==> src/rtl/kernel_accumulator.sv <==
// ---------------------------------------------------------------------------
// kernel_accumulator
//
// Serial reduction stage of the convolver datapath. Accepts one packed bus of
// N = KERNEL_SIZE^2 products, captures it, then adds one element per clock
// (element 0 first) into a DATA_WIDTH accumulator. The final sum is offered
// on a valid/ready output handshake and held until it is taken.
//
// Ports
//   clk          : single clock, rising-edge active
//   rst_n        : asynchronous active-low reset
//   products_in  : N*DATA_WIDTH packed products, element i at [DW*(i+1)-1:DW*i]
//   in_valid     : products_in is valid
//   in_ready     : block is IDLE and can capture a new product set
//   sum_out      : reduced sum, modulo 2^DATA_WIDTH
//   out_valid    : sum_out is valid (state DONE)
//   out_ready    : downstream takes sum_out
//   busy         : state is not IDLE
// ---------------------------------------------------------------------------
module kernel_accumulator #(
    parameter int DATA_WIDTH  = 32,
    parameter int KERNEL_SIZE = 3
) (
    input  logic                                       clk,
    input  logic                                       rst_n,
    input  logic [KERNEL_SIZE*KERNEL_SIZE*DATA_WIDTH-1:0] products_in,
    input  logic                                       in_valid,
    output logic                                       in_ready,
    output logic [DATA_WIDTH-1:0]                      sum_out,
    output logic                                       out_valid,
    input  logic                                       out_ready,
    output logic                                       busy
);

    localparam int N     = KERNEL_SIZE * KERNEL_SIZE;
    localparam int BUS_W = N * DATA_WIDTH;
    // Wide enough to count 0..N without wrapping.
    localparam int IDX_W = $clog2(N + 1);
    localparam logic [IDX_W-1:0] LAST_IDX = IDX_W'(N - 1);
    localparam logic [IDX_W-1:0] IDX_ONE  = IDX_W'(1);

    typedef enum logic [1:0] {
        ST_IDLE  = 2'd0,
        ST_ACCUM = 2'd1,
        ST_DONE  = 2'd2
    } state_e;

    state_e                 state_q, state_d;
    logic [BUS_W-1:0]       elems_q, elems_d;
    logic [DATA_WIDTH-1:0]  acc_q,   acc_d;
    logic [IDX_W-1:0]       idx_q,   idx_d;
    logic [DATA_WIDTH-1:0]  sum_q,   sum_d;

    // Handshake and status flags decode only from the registered state.
    assign in_ready  = (state_q == ST_IDLE);
    assign out_valid = (state_q == ST_DONE);
    assign busy      = (state_q != ST_IDLE);
    assign sum_out   = sum_q;

    // Next-state and datapath: capture, serial add, hold result until taken.
    always_comb begin
        state_d = state_q;
        elems_d = elems_q;
        acc_d   = acc_q;
        idx_d   = idx_q;
        sum_d   = sum_q;
        case (state_q)
            ST_IDLE: begin
                if (in_valid) begin
                    elems_d = products_in;
                    acc_d   = '0;
                    idx_d   = '0;
                    state_d = ST_ACCUM;
                end else begin
                    state_d = ST_IDLE;
                end
            end
            ST_ACCUM: begin
                // The captured bus is shifted down one element per cycle, so
                // the lowest slice is always elem[idx]; this gives the
                // ascending summation order without a wide index mux.
                acc_d   = acc_q + elems_q[DATA_WIDTH-1:0];
                elems_d = elems_q >> DATA_WIDTH;
                idx_d   = idx_q + IDX_ONE;
                if (idx_q == LAST_IDX) begin
                    sum_d   = acc_d;
                    state_d = ST_DONE;
                end else begin
                    state_d = ST_ACCUM;
                end
            end
            ST_DONE: begin
                if (out_ready) begin
                    state_d = ST_IDLE;
                end else begin
                    state_d = ST_DONE;
                end
            end
            default: begin
                state_d = ST_IDLE;
            end
        endcase
    end

    // State and datapath registers; reset discards any in-flight transaction.
    always_ff @(posedge clk or negedge rst_n) begin
        if (!rst_n) begin
            state_q <= ST_IDLE;
            elems_q <= '0;
            acc_q   <= '0;
            idx_q   <= '0;
            sum_q   <= '0;
        end else begin
            state_q <= state_d;
            elems_q <= elems_d;
            acc_q   <= acc_d;
            idx_q   <= idx_d;
            sum_q   <= sum_d;
        end
    end

endmodule

==> config.mk <==
export PLATFORM = ihp-sg13g2
export DESIGN_NAME = kernel_accumulator
export DESIGN_NICKNAME = d
export VERILOG_FILES = /design/src/rtl/kernel_accumulator.sv
export SDC_FILE = /design/constraint.sdc
export NUM_CORES = 1
export LEC_CHECK = 0
export BUFFER_PORTS_ARGS = -buffer_cell sg13g2_buf_2
export CORE_ASPECT_RATIO = 1.5
export CORE_MARGIN = 20
export CORE_UTILIZATION = 55
export CTS_BUF_LIST = sg13g2_buf_8
export DETAILED_ROUTE_END_ITERATION = 8
export MAX_ROUTING_LAYER = Metal4
export PLACE_DENSITY_LB_ADDON = 0.12
export SLEW_MARGIN = 20
export SYNTH_ARGS = -nofsm -noshare
export SYNTH_HDL_FRONTEND = slang
export SYNTH_SLANG_ARGS = --single-unit
export TNS_END_PERCENT = 100
==> constraint.sdc <==
create_clock -name clk -period 5.5 [get_ports clk]
set_input_delay 0.275 -clock clk [delete_from_list [all_inputs] [get_ports clk]]
set_output_delay 0.275 -clock clk [all_outputs]
set_load 0.005 [all_outputs]
Yosys cells after proc, flatten, opt, wreduce, memory -nomap -nowiden
Cells that the tools add are included.
{ "totals": {"reg_bits": 358, "input_bits": 292} }
{ "classes": {"n_eq_ne": 4, "add_sub_neg": 2, "muxes": 10, "reduce_logical": 5} }
{ "ops": {"columns": ["cell", "n"], "rows": [
  ["case mux 288 bit (2 select lines)", 1],
  ["two-way mux 288 bit", 1],
  ["case mux 32 bit (2 select lines)", 1],
  ["adder 32 bit", 1],
  ["two-way mux 32 bit", 1],
  ["case mux 4 bit (2 select lines)", 1],
  ["case mux 2 bit (3 select lines)", 1],
  ["adder 4 x 1 -> 4 bit (second input constant)", 1],
  ["== test 4 bit (second input constant)", 1],
  ["two-way mux 2 bit", 2],
  ["two-way mux 4 bit", 1],
  ["AND reduction 2 bit", 2],
  ["nonzero test 2 bit", 2],
  ["== test 2 x 1 -> 1 bit (second input constant)", 1],
  ["== test 2 bit (second input constant)", 1],
  ["logical NOT 2 bit", 1],
  ["!= test 2 bit (second input constant)", 1],
  ["two-way mux 1 bit", 1]
]} }

Depth between registers and ports, before layout
Gate-level depths: netlist of the first run.
{ "depth": {"ltp_word": 3, "mapped_depth": 17} }

Worst setup path after synthesis of the first run
No wires, ideal clock.
{ "synth_timing": {"path_type": "reg-to-reg", "startpoint": "register elems_q[0]", "endpoint": "register acc_q[31]", "period_less_slack_ns": 2.049, "path_slack_ns": 3.451, "path_stages_with_launch": 18, "setup_ns": 0.117, "arrival_time_ns": 1.932, "n_path_buf": 4, "cell_sequence": "dfrbpq_1 > buf_8 > a22oi_1 > o21ai_1 > nand3_1 > a221oi_1 > buf_4 > a21o_1 > buf_8 > a21oi_1 > a21oi_2 > nor4_1 > or3_1 > buf_4 > nand4_1 > and4_2 > a21o_1 > a21o_1"} }
{ "synth_via": {"elab_chain_cells": 2} }
{ "synth_lines": {"columns": ["item", "line", "text"], "rows": [
  ["from (decl)", "49", "logic [BUS_W-1:0] elems_q, elems_d;"],
  ["from (signal assigned)", "115", "elems_q <= elems_d;"],
  ["adder 32 bit", "82", "acc_d = acc_q + elems_q[DATA_WIDTH-1:0];"],
  ["case mux 32 bit (2 select lines)", "67", "case (state_q)"],
  ["to (signal assigned)", "110", "acc_q <= '0;"],
  ["to (signal assigned)", "116", "acc_q <= acc_d;"],
  ["to (decl)", "50", "logic [DATA_WIDTH-1:0] acc_q, acc_d;"]
]} }
No other way between the ends.
A chain may end at the register's enable or synchronous reset.

Worst setup path in the final report of the first run
{ "layout_timing": {"startpoint": "register elems_q[0]", "endpoint": "register sum_q[19] (netlist: sum_out[19])"} }
{ "layout_via": {"elab_chain_cells": 1} }
{ "layout_lines": {"columns": ["item", "line", "text"], "rows": [
  ["adder 32 bit", "82", null],
  ["to (signal assigned)", "118", "sum_q <= sum_d;"],
  ["to (decl)", "52", "logic [DATA_WIDTH-1:0] sum_q, sum_d;"]
]} }
No other way between the ends.

==> flow_summary_export.csv, run 1 <==
group,metric,value,unit
drt,wl_metal4,3530,microns
place,portBuffers,326,
die,taps,0,
clock_tree,postCtsResizedCells,0,
global_routing,antenna_found_initial,0,
power,p_leak,1.42,uW
drt,wl_metal2,38500,microns
drt,wl_metal3,31900,microns
global_routing,grt_pass1_wl,112000,microns
run_status,status,"finished clean",
critical_path,crit_chain,"a22oi_1, o21ai_1, nand3_1, a221oi_1, a221oi_1, o21ai_1, a21oi_1, nor2b_1, nor3_1, o21ai_1, xnor2_1, xnor2_1, o21ai_1",
die,dieHeight,332,microns
sta,hold_violations,0,
sta,fin_crit_sh,0.491,
critical_path,r2r_cells,13,
drt,drt_iter0_drc,1002,
place,hpwl,60000,microns
synthesis,yosysSeqAreaShare,0.562,
place,gp_congestion,0.746,
hold_path,hold_class,"in2reg",
clock_tree,cts_inserted_buffers,54,
layout,postLayoutCellArea,35900,sq um
die,initial_utilization,0.560,
critical_path,setup.worst_path.end_class,"flop",
clock_tree,clk_latency,0.30,ns
critical_path,crit_family,"compound AO/OA/AOI/OAI gates",
die,die_w,235,microns
global_routing,grt_overflow,0,
clock_tree,h-tree-depth,3,
critical_path,crit_top_cell,"o21ai_1",
synthesis,synth_comb_area_leader,"compound AO/OA/AOI/OAI gates",
global_routing,grt_use_total,0.169,
critical_path,crit_buf_inv,0,
sta,fmax,0.370,GHz
sta,worstMarginPinSlew,0.662,ns
layout,final_common_cell,"dfrbpq_1",
synthesis,synthSimpleGateAreaFrac,0.118,
clock_tree,cts_tree,"done",
synthesis,syn_area,31200,sq um
synthesis,synth_xor_area_frac,0.0316,
layout,n_antenna_cell,0,
synthesis,yosysWarnings,1,
clock_tree,clk_pin_slew_worst_paths,0.04,ns
synthesis,synth-main-ff-cell,"dfrbpq_1",
sta,finalMaxSlewViolations,0,
die,core,55700,sq um
power,power_density,268,nW/um^2
clock_tree,cts-root-buf,"buf_8",
critical_path,required,5.67,ns
sta,max-slew-margin-rel,0.736,
sta,setup_viol,0,
critical_path,crit_cells,13,
power,vdd_drop_max,5.22,mV
synthesis,synth_mux_area_frac,0.000582,
synthesis,ys_ff_latch,358,
drt,dr.pass1.iters,4,
clock_tree,hold_buffers,0,
critical_path,startpoint_type,"flop",
die,row_count,76,
drt,vias_per_cell,6.71,
clock_tree,clock_path_buffers,3,
critical_path,crit_arrival,2.87,ns
synthesis,synthCells,1843,
die,io_pins,327,
hold_path,holdPathStages,3,
clock_tree,post-cts-setup-buffer-count,0,
critical_path,path_class,"reg2reg",
drt,wl,74000,microns
layout,utilization,0.644,
synthesis,synth_cell_types,34,
critical_path,cp_max_fo,6,
sta,fin_skew,0.0122,ns
synthesis,synth-compound-area-share,0.229,
clock_tree,cts_sinks,358,
sta,rsz0062_at_grt,"false",
global_routing,grt_pass1_vias,15827,
global_routing,grt_max_degree,9,
sta,hold_slack,0.147,ns
drt,ant_nets,0,
die,fp.dieArea,77800,sq um
critical_path,max_stage_delay,0.56,ns
drt,wl_per_cell,32.0,microns
synthesis,syn_nets,2135,
layout,fin_nets,2601,
drt,drc,0,
sta,fanout_violations,0,
sta,fin_setup_tns,0,ns
place,post_dp_cell_area,34500,sq um
sta,fin_crit,2.70,ns
critical_path,crit_slowest_cell,"a221oi_1",
layout,layout_common_cells,"358 x dfrbpq_1, 344 x nand2_1, 343 x o21ai_1, 326 x buf_2, 298 x a22oi_1",
synthesis,syn_area_per_cell,16.9,sq um
layout,drive_above_1_share,0.171,
drt,vias,15517,
layout,area_delta_synth_final,15.0,%
job,maxCapViolations,0,
cell usage after synthesis, drive strengths merged, types with 5 or more instances:
master,number,area share
dfrbpq,358,0.56
nand2,345,0.080
o21ai,343,0.10
a22oi,298,0.10
buf,176,0.049
inv,56,0.0098
xnor2,48,0.022
nor2,43,0.010
a21oi,33,0.010
a21o,30,0.012
xor2,20,0.0093
nor3,18,0.0052
or2,12,0.0036
nand3,10,0.0029
and2,8,0.0023
or3,8,0.0033
a221oi,6,0.0028
nand4,6,0.0021
nor2b,6,0.0017
nor4,6,0.0024
nand2b,5,0.0015
cells by family after synthesis:
group | Yosys count
flip-flops | 358
XOR/XNOR | 68
AND/OR/NAND/NOR | 474
multiplexers | 1
buffers and inverters | 232
AO/OA/AOI/OAI | 710
final timing paths:
check | endpoint | start | slack (ns)
min | elems_q[268] | products_in[268] | 0.15
min in group asynchronous | elems_q[223] | rst_n | 0.21
max reg2reg | sum_out[19] | elems_q[0] | 2.80
max in group asynchronous | sum_out[19] | rst_n | 3.90
max | sum_out[19] | elems_q[0] | 2.80
min reg2reg | elems_q[3] | elems_q[3] | 0.28
area by class of cell:
| type | count | area (sq um) |
|---|---|---|
| Inverter | 56 | 305 |
| Clock inverter | 1 | 7.26 |
| Fill cell | 2866 | 19800 |
| Multi-Input combinational cell | 1253 | 11800 |
| Timing Repair Buffer | 586 | 4840 |
| Sequential cell | 358 | 17500 |
| Clock buffer | 57 | 1340 |
routing by layer:
layer   global-route usage  part of all wire
Metal2               0.311              0.52
Metal3               0.185              0.43
Metal4             0.00664             0.048
Metal5                   -                 0
worst register-to-register path: cells and delay by family (launching register included):
kind | cells | stage delay (ns)
simple gates | 3 | 0.37
compound gates | 8 | 1.69
flops | 1 | 0.24
xor+xnor | 2 | 0.27
sequential cells by signal (all words and copies together) (netlist names):
| signal | flops |
|---|---|
| elems_q | 288 |
| acc_q | 32 |
| sum_out | 32 |
| idx_q | 4 |
| state_q | 2 |
stage by stage:
stage,worst slack (ns),cells,total power [uW]
finish,2.80,2311,9630
global route,2.56,2311,10100
CTS,2.81,2311,9620
detailed placement,2.81,2253,8240
global placement,2.93,2253,8130
floorplan,3.45,1843,7400
report_power, final:
group	internal (uW)	switching, uW
combinational	1140	1650
clock	764	638
sequential	4960	474
Note: power is estimated with default switching activity, not from simulation.
==> inputs of run 2 (changes only) <==
==> constraint.sdc (replaced) <==
create_clock -name clk -period 2.8 [get_ports clk]
set_input_delay 0.14 -clock clk [delete_from_list [all_inputs] [get_ports clk]]
set_output_delay 0.14 -clock clk [all_outputs]
set_load 0.005 [all_outputs]
==> run 2 against run 1 <==
Power is 97% higher. Setup slack got worse by 2.3 ns. Via count down 0.23%. Core utilization is 1.1 points higher. Design area rose by 1.7%. Final cell count increased by 1.9%. Flip-flop and latch count stayed put. Clock power is 97% higher. Clock skew down 0.0040 ns. Sequential share of layout area fell by 0.83 points. Highest routed layer unchanged.
==> flow_summary_export.csv, run 2 (same netlist as run 1, synthesis figures left out) <==
group,metric,value,unit
run_status,status,"finished clean",
power,p_comb_frac,0.293,
critical_path,r2r_cells,14,
clock_tree,cts-root-buf,"buf_8",
die,core,55700,sq um
power,p_sw_frac,0.286,
global_routing,grt_overflow,0,
layout,largest_reg_flops,288,
global_routing,grt_max_degree,9,
die,initial_utilization,0.560,
die,taps,0,
clock_tree,clock_path_buffers,3,
layout,drive_above_1_share,0.173,
layout,register_area,17500,sq um
power,internal-power,13600,uW
clock_tree,h-tree-depth,3,
clock_tree,clk_latency,0.31,ns
sta,fanout_violations,0,
power,p_leak,1.41,uW
clock_tree,clk_pin_slew_worst_paths,0.03,ns
global_routing,grt_use_total,0.168,
sta,setup_viol,0,
hold_path,min_to,"elems_q[285]",
clock_tree,cts_inserted_buffers,54,
die,io_pins,327,
drt,vias_per_cell,6.57,
sta,fin_ws,0.489,ns
drt,vias,15482,
layout,multiInputGateArea,11800,sq um
critical_path,startpoint,"elems_q[0]",
place,portBuffers,326,
drt,drc,0,
power,switching_power,5430,uW
critical_path,path_class,"reg2reg",
sta,rsz0062_at_grt,"false",
drt,dr.pass1.iters,4,
power,power_density,520,nW/um^2
global_routing,antenna_found_initial,0,
drt,drt_iter0_drc,920,
critical_path,startpoint_type,"flop",
sta,fin_skew,0.00821,ns
die,row_count,76,
layout,nFillCells,2785,
die,dieHeight,332,microns
sta,worstMarginPinSlew,0.474,ns
layout,largest_register,"elems_q",
sta,fmax,0.433,GHz
critical_path,r2r-start,"elems_q[0]",
clock_tree,postCtsResizedCells,0,
drt,ant_nets,0,
clock_tree,cts_sinks,358,
place,gp_congestion,0.742,
sta,finalMaxSlewViolations,0,
place,hpwl,59800,microns
critical_path,required,2.99,ns
global_routing,grt_pass1_vias,15896,
layout,area_delta_synth_final,17.0,%
job,maxCapViolations,0,
layout,final_common_cell,"dfrbpq_1",
drt,wl_metal2,38700,microns
critical_path,reg2reg_to,"acc_q[31]",
layout,layout_common_cells,"358 x dfrbpq_1, 344 x nand2_1, 343 x o21ai_1, 335 x buf_2, 298 x a22oi_1",
sta,fin_crit_sh,0.825,
critical_path,setup.worst_path.end_class,"flop",
hold_path,hold_class,"in2reg",
layout,fin_nets,2646,
die,die_w,235,microns
power,p_seq_frac,0.562,
critical_path,cp_max_fo,6,
power,power_frac_clock,0.145,
critical_path,crit_arrival,2.50,ns
die,fp.dieArea,77800,sq um
global_routing,grt_pass1_wl,111000,microns
sta,fin_setup_tns,0,ns
power,power,19000,uW
power,vdd_drop_max,14.5,mV
drt,wl_metal4,3430,microns
sta,fin_crit,2.31,ns
drt,wl,73900,microns
hold_path,min_from,"products_in[285]",
drt,wl_per_cell,31.4,microns
clock_tree,cts_tree,"done",
hold_path,holdPathStages,3,
critical_path,r2r_slack,0.49,ns
sta,max-slew-margin-rel,0.811,
sta,hold_violations,0,
place,place_ws,0.158,ns
layout,n_antenna_cell,0,
drt,wl_metal3,31800,microns
## run 2: how the worst max path moves through the flow
stage / endpoint / slack, ns / cells after the start
floorplan: acc_q[31] / 0.75 / 17
global placement: acc_q[19] / 0.25 / 13
detailed placement: sum_out[19] / 0.16 / 13
CTS: sum_out[19] / 0.14 / 13
global route: sum_out[30] / 0.29 / 13
finish: acc_q[31] / 0.49 / 14
## run 2: layout make-up
cell class              instances  share of cell area
repair buffers                631               0.150
clock buffers                  57              0.0368
multi-input cells            1253               0.325
flip-flops and latches        358               0.480
inverters                      56             0.00835
clock inverters                 1            0.000199
## run 2: routing by layer
layer   global-route usage  up-vias  share of wire
Metal5                   -        -              0
Metal4             0.00946        0          0.046
Metal3               0.185      418           0.43
Metal2               0.306     7222           0.52
Metal1                   -     7842              -
## run 2: metrics by stage
stage	hold WS, ns	instance area [sq um]	std cells	utilization
2_1_floorplan	0.237	31200	1843	-
3_3_place_gp	0.272	34700	2267	0.622
3_5_place_dp	0.275	34700	2267	0.622
4_1_cts	0.00357	36500	2351	0.654
5_1_grt	-0.000664	36500	2356	0.655
6_report	0.0369	36500	2356	0.655
## run 2: worst max-delay path, stage by stage (launching register included)
cell,delay [ns]
dfrbpq_1,0.24
a22oi_1,0.13
o21ai_1,0.19
nand3_1,0.15
a221oi_1,0.16
buf_2,0.16
a21o_1,0.19
a21oi_1,0.10
a21oi_2,0.10
nor4_1,0.07
or3_1,0.22
nand4_1,0.07
and4_2,0.20
a21o_1,0.11
a21o_1,0.10
## run 2: power by group through the flow
stage          logic, uW  registers, uW  clock network [uW]
2_1_floorplan       4240          10300                   0
3_3_place_gp        5320          10700                   0
3_5_place_dp        5480          10700                   0
4_1_cts             5510          10700                2770
5_1_grt             6190          10800                2940
6_report            5560          10700                2760
## run 2: timing repair
item                       4_1_cts  5_1_grt
hold buffers                    26        2
setup buffers                    0        3
setup endpoints to repair        0       11
hold endpoints to repair        26        2
==> inputs of run 3 (changes only) <==
--- a/config.mk
+++ b/config.mk
@@ -8,7 +8,7 @@
 export BUFFER_PORTS_ARGS = -buffer_cell sg13g2_buf_2
 export CORE_ASPECT_RATIO = 1.5
 export CORE_MARGIN = 20
-export CORE_UTILIZATION = 55
+export CORE_UTILIZATION = 52
 export CTS_BUF_LIST = sg13g2_buf_8
 export DETAILED_ROUTE_END_ITERATION = 8
 export MAX_ROUTING_LAYER = Metal4
==> constraint.sdc (replaced) <==
create_clock -name clk -period 2 [get_ports clk]
set_input_delay 0.1 -clock clk [delete_from_list [all_inputs] [get_ports clk]]
set_output_delay 0.1 -clock clk [all_outputs]
set_load 0.005 [all_outputs]
==> run 3 against run 2 <==
The run now ends with setup timing unresolved. Fmax up 6.8%. Design area up 7.4%. Via count up 7.9%. Non-clock buffer count up 203. Global-route usage up 0.63 points. Critical path depth up 1. Worst hold slack worse by 0.015 ns. Sequential power up 38%. Clock power up 41%. Critical path type unchanged. Largest power group unchanged. Highest routed layer unchanged.
==> flow_summary_export.csv, run 3 (same netlist as run 1, synthesis figures left out) <==
group,metric,value,unit
run_status,status,"finished with violations",
run_status,violations,"setup timing",
global_routing,grt_use_total,0.174,
sta,fmax,0.462,GHz
clock_tree,cts_inserted_buffers,54,
sta,setup_viol,30,
drt,vias_per_cell,6.52,
layout,utilization,0.666,
global_routing,grt_overflow,0,
drt,wl_metal3,33100,microns
layout,largest_register,"elems_q",
layout,layout_common_cells,"356 x dfrbpq_1, 356 x buf_2, 344 x nand2_1, 343 x o21ai_1, 327 x buf_1",
clock_tree,cts_sinks,358,
layout,largest_reg_flops,288,
sta,finalMaxSlewViolations,0,
place,portBuffers,326,
power,power_density,697,nW/um^2
layout,nFillCells,2871,
sta,fin_skew,0.0123,ns
hold_path,hold_class,"in2reg",
global_routing,grt_pass1_wl,119000,microns
drt,wl_per_cell,32.0,microns
power,p_leak,1.49,uW
clock_tree,cts-root-buf,"buf_8",
drt,wl,81800,microns
place,hpwl,64100,microns
drt,drt_iter0_drc,1285,
sta,rsz0062_at_grt,"true",
critical_path,required,2.18,ns
sta,fin_crit_sh,1.08,
layout,n_antenna_cell,0,
critical_path,crit_arrival,2.34,ns
drt,vias,16698,
place,gp_congestion,0.749,
power,p_sw_frac,0.290,
drt,dr.pass1.iters,5,
power,switching_power,7920,uW
sta,hold_violations,0,
global_routing,grt_pass1_vias,16556,
job,maxCapViolations,0,
die,io_pins,327,
clock_tree,clk_pin_slew_worst_paths,0.03,ns
drt,wl_metal2,43400,microns
sta,fin_ws,-0.164,ns
die,core,58900,sq um
clock_tree,clock_path_buffers,3,
die,fp.dieArea,81600,sq um
die,die_w,240,microns
power,vdd_drop_max,13.7,mV
clock_tree,h-tree-depth,3,
clock_tree,cts_tree,"done",
sta,fin_crit,2.16,ns
sta,fanout_violations,0,
drt,drc,0,
layout,fin_nets,2849,
sta,max-slew-margin-rel,0.851,
layout,area_delta_synth_final,25.6,%
sta,hold_slack,0.0219,ns
die,initial_utilization,0.530,
critical_path,path_class,"reg2reg",
critical_path,setup.worst_path.end_class,"flop",
drt,ant_nets,0,
die,dieHeight,340,microns
power,p_comb_frac,0.315,
sta,worstMarginPinSlew,0.373,ns
critical_path,cp_max_fo,3,
global_routing,antenna_found_initial,0,
die,row_count,78,
clock_tree,clk_latency,0.32,ns
critical_path,startpoint_type,"flop",
critical_path,r2r_slack,-0.16,ns
power,power_frac_clock,0.143,
power,power,27300,uW
drt,wl_metal4,5250,microns
global_routing,grt_max_degree,9,
die,taps,0,
place,place_ws,-0.187,ns
power,internal-power,19400,uW
power,p_seq_frac,0.542,
layout,drive_above_1_share,0.173,
run 3: power by group through the flow:
stage	Clock, uW	Sequential (uW)	Combinational [uW]
final	3900	14800	8600
after global routing	4150	15000	9530
after CTS	3900	14800	8470
after detailed placement	0	14900	8190
after global placement	0	14800	7990
after floorplan	0	14400	5940
run 3: worst paths after layout:
path / startpoint / end / depth (start not counted)
worst max register to register: elems_q[1] / acc_q[27] / 15
max in group asynchronous: rst_n / elems_q[115] / 4
worst max-delay path: elems_q[1] / acc_q[27] / 15
worst min-delay path: products_in[160] / elems_q[160] / 3
worst min register to register: sum_out[10] / sum_out[10] / 2
min in group asynchronous: rst_n / elems_q[259] / 2
run 3: stage by stage:
step	cells	setup TNS (ns)	instance area, sq um
finish	2560	-3.08	39200
CTS	2547	-2.49	39000
global placement	2334	-1.71	35300
global route	2560	-7.55	39200
floorplan	1843	-0.110	31200
detailed placement	2335	-2.54	35300
run 3: timing repair:
action                     in CTS  in global routing
hold buffers                  128                 15
setup buffers                  26                  4
setup endpoints to repair      26                 48
hold endpoints to repair      128                 15
gates resized for setup         8                  5
pin swaps                      17                 17
run 3: layout make-up:
type / count / area [sq um] / area share
clock buffers: 57 / 1340 / 0.0343
clock inverters: 2 / 10.9 / 0.000278
repair buffers: 834 / 8100 / 0.207
inverters: 56 / 305 / 0.00778
flip-flops and latches: 358 / 17500 / 0.447
multi-input cells: 1253 / 11900 / 0.304
run 3: worst max-delay path: stages, from the launching register on:
cell and delay, ns:
dfrbpq_2 0.19, a22oi_1 0.11, o21ai_1 0.10, buf_2 0.10, a21oi_2 0.07, a221oi_1 0.10, buf_2 0.12, a21o_1 0.17
a21o_2 0.17, a21o_2 0.16, o21ai_1 0.15, a221oi_1 0.12, or2_1 0.13, nor4_2 0.14, a21oi_1 0.11, o21ai_1 0.09
run 3: layer usage:
metal / GRT usage / share of wire / vias to the layer above
Metal1: - / - / 8266
Metal2: 0.332 / 0.53 / 7836
Metal3: 0.179 / 0.41 / 596
Metal4: 0.0117 / 0.064 / 0
Metal5: - / 0 / -
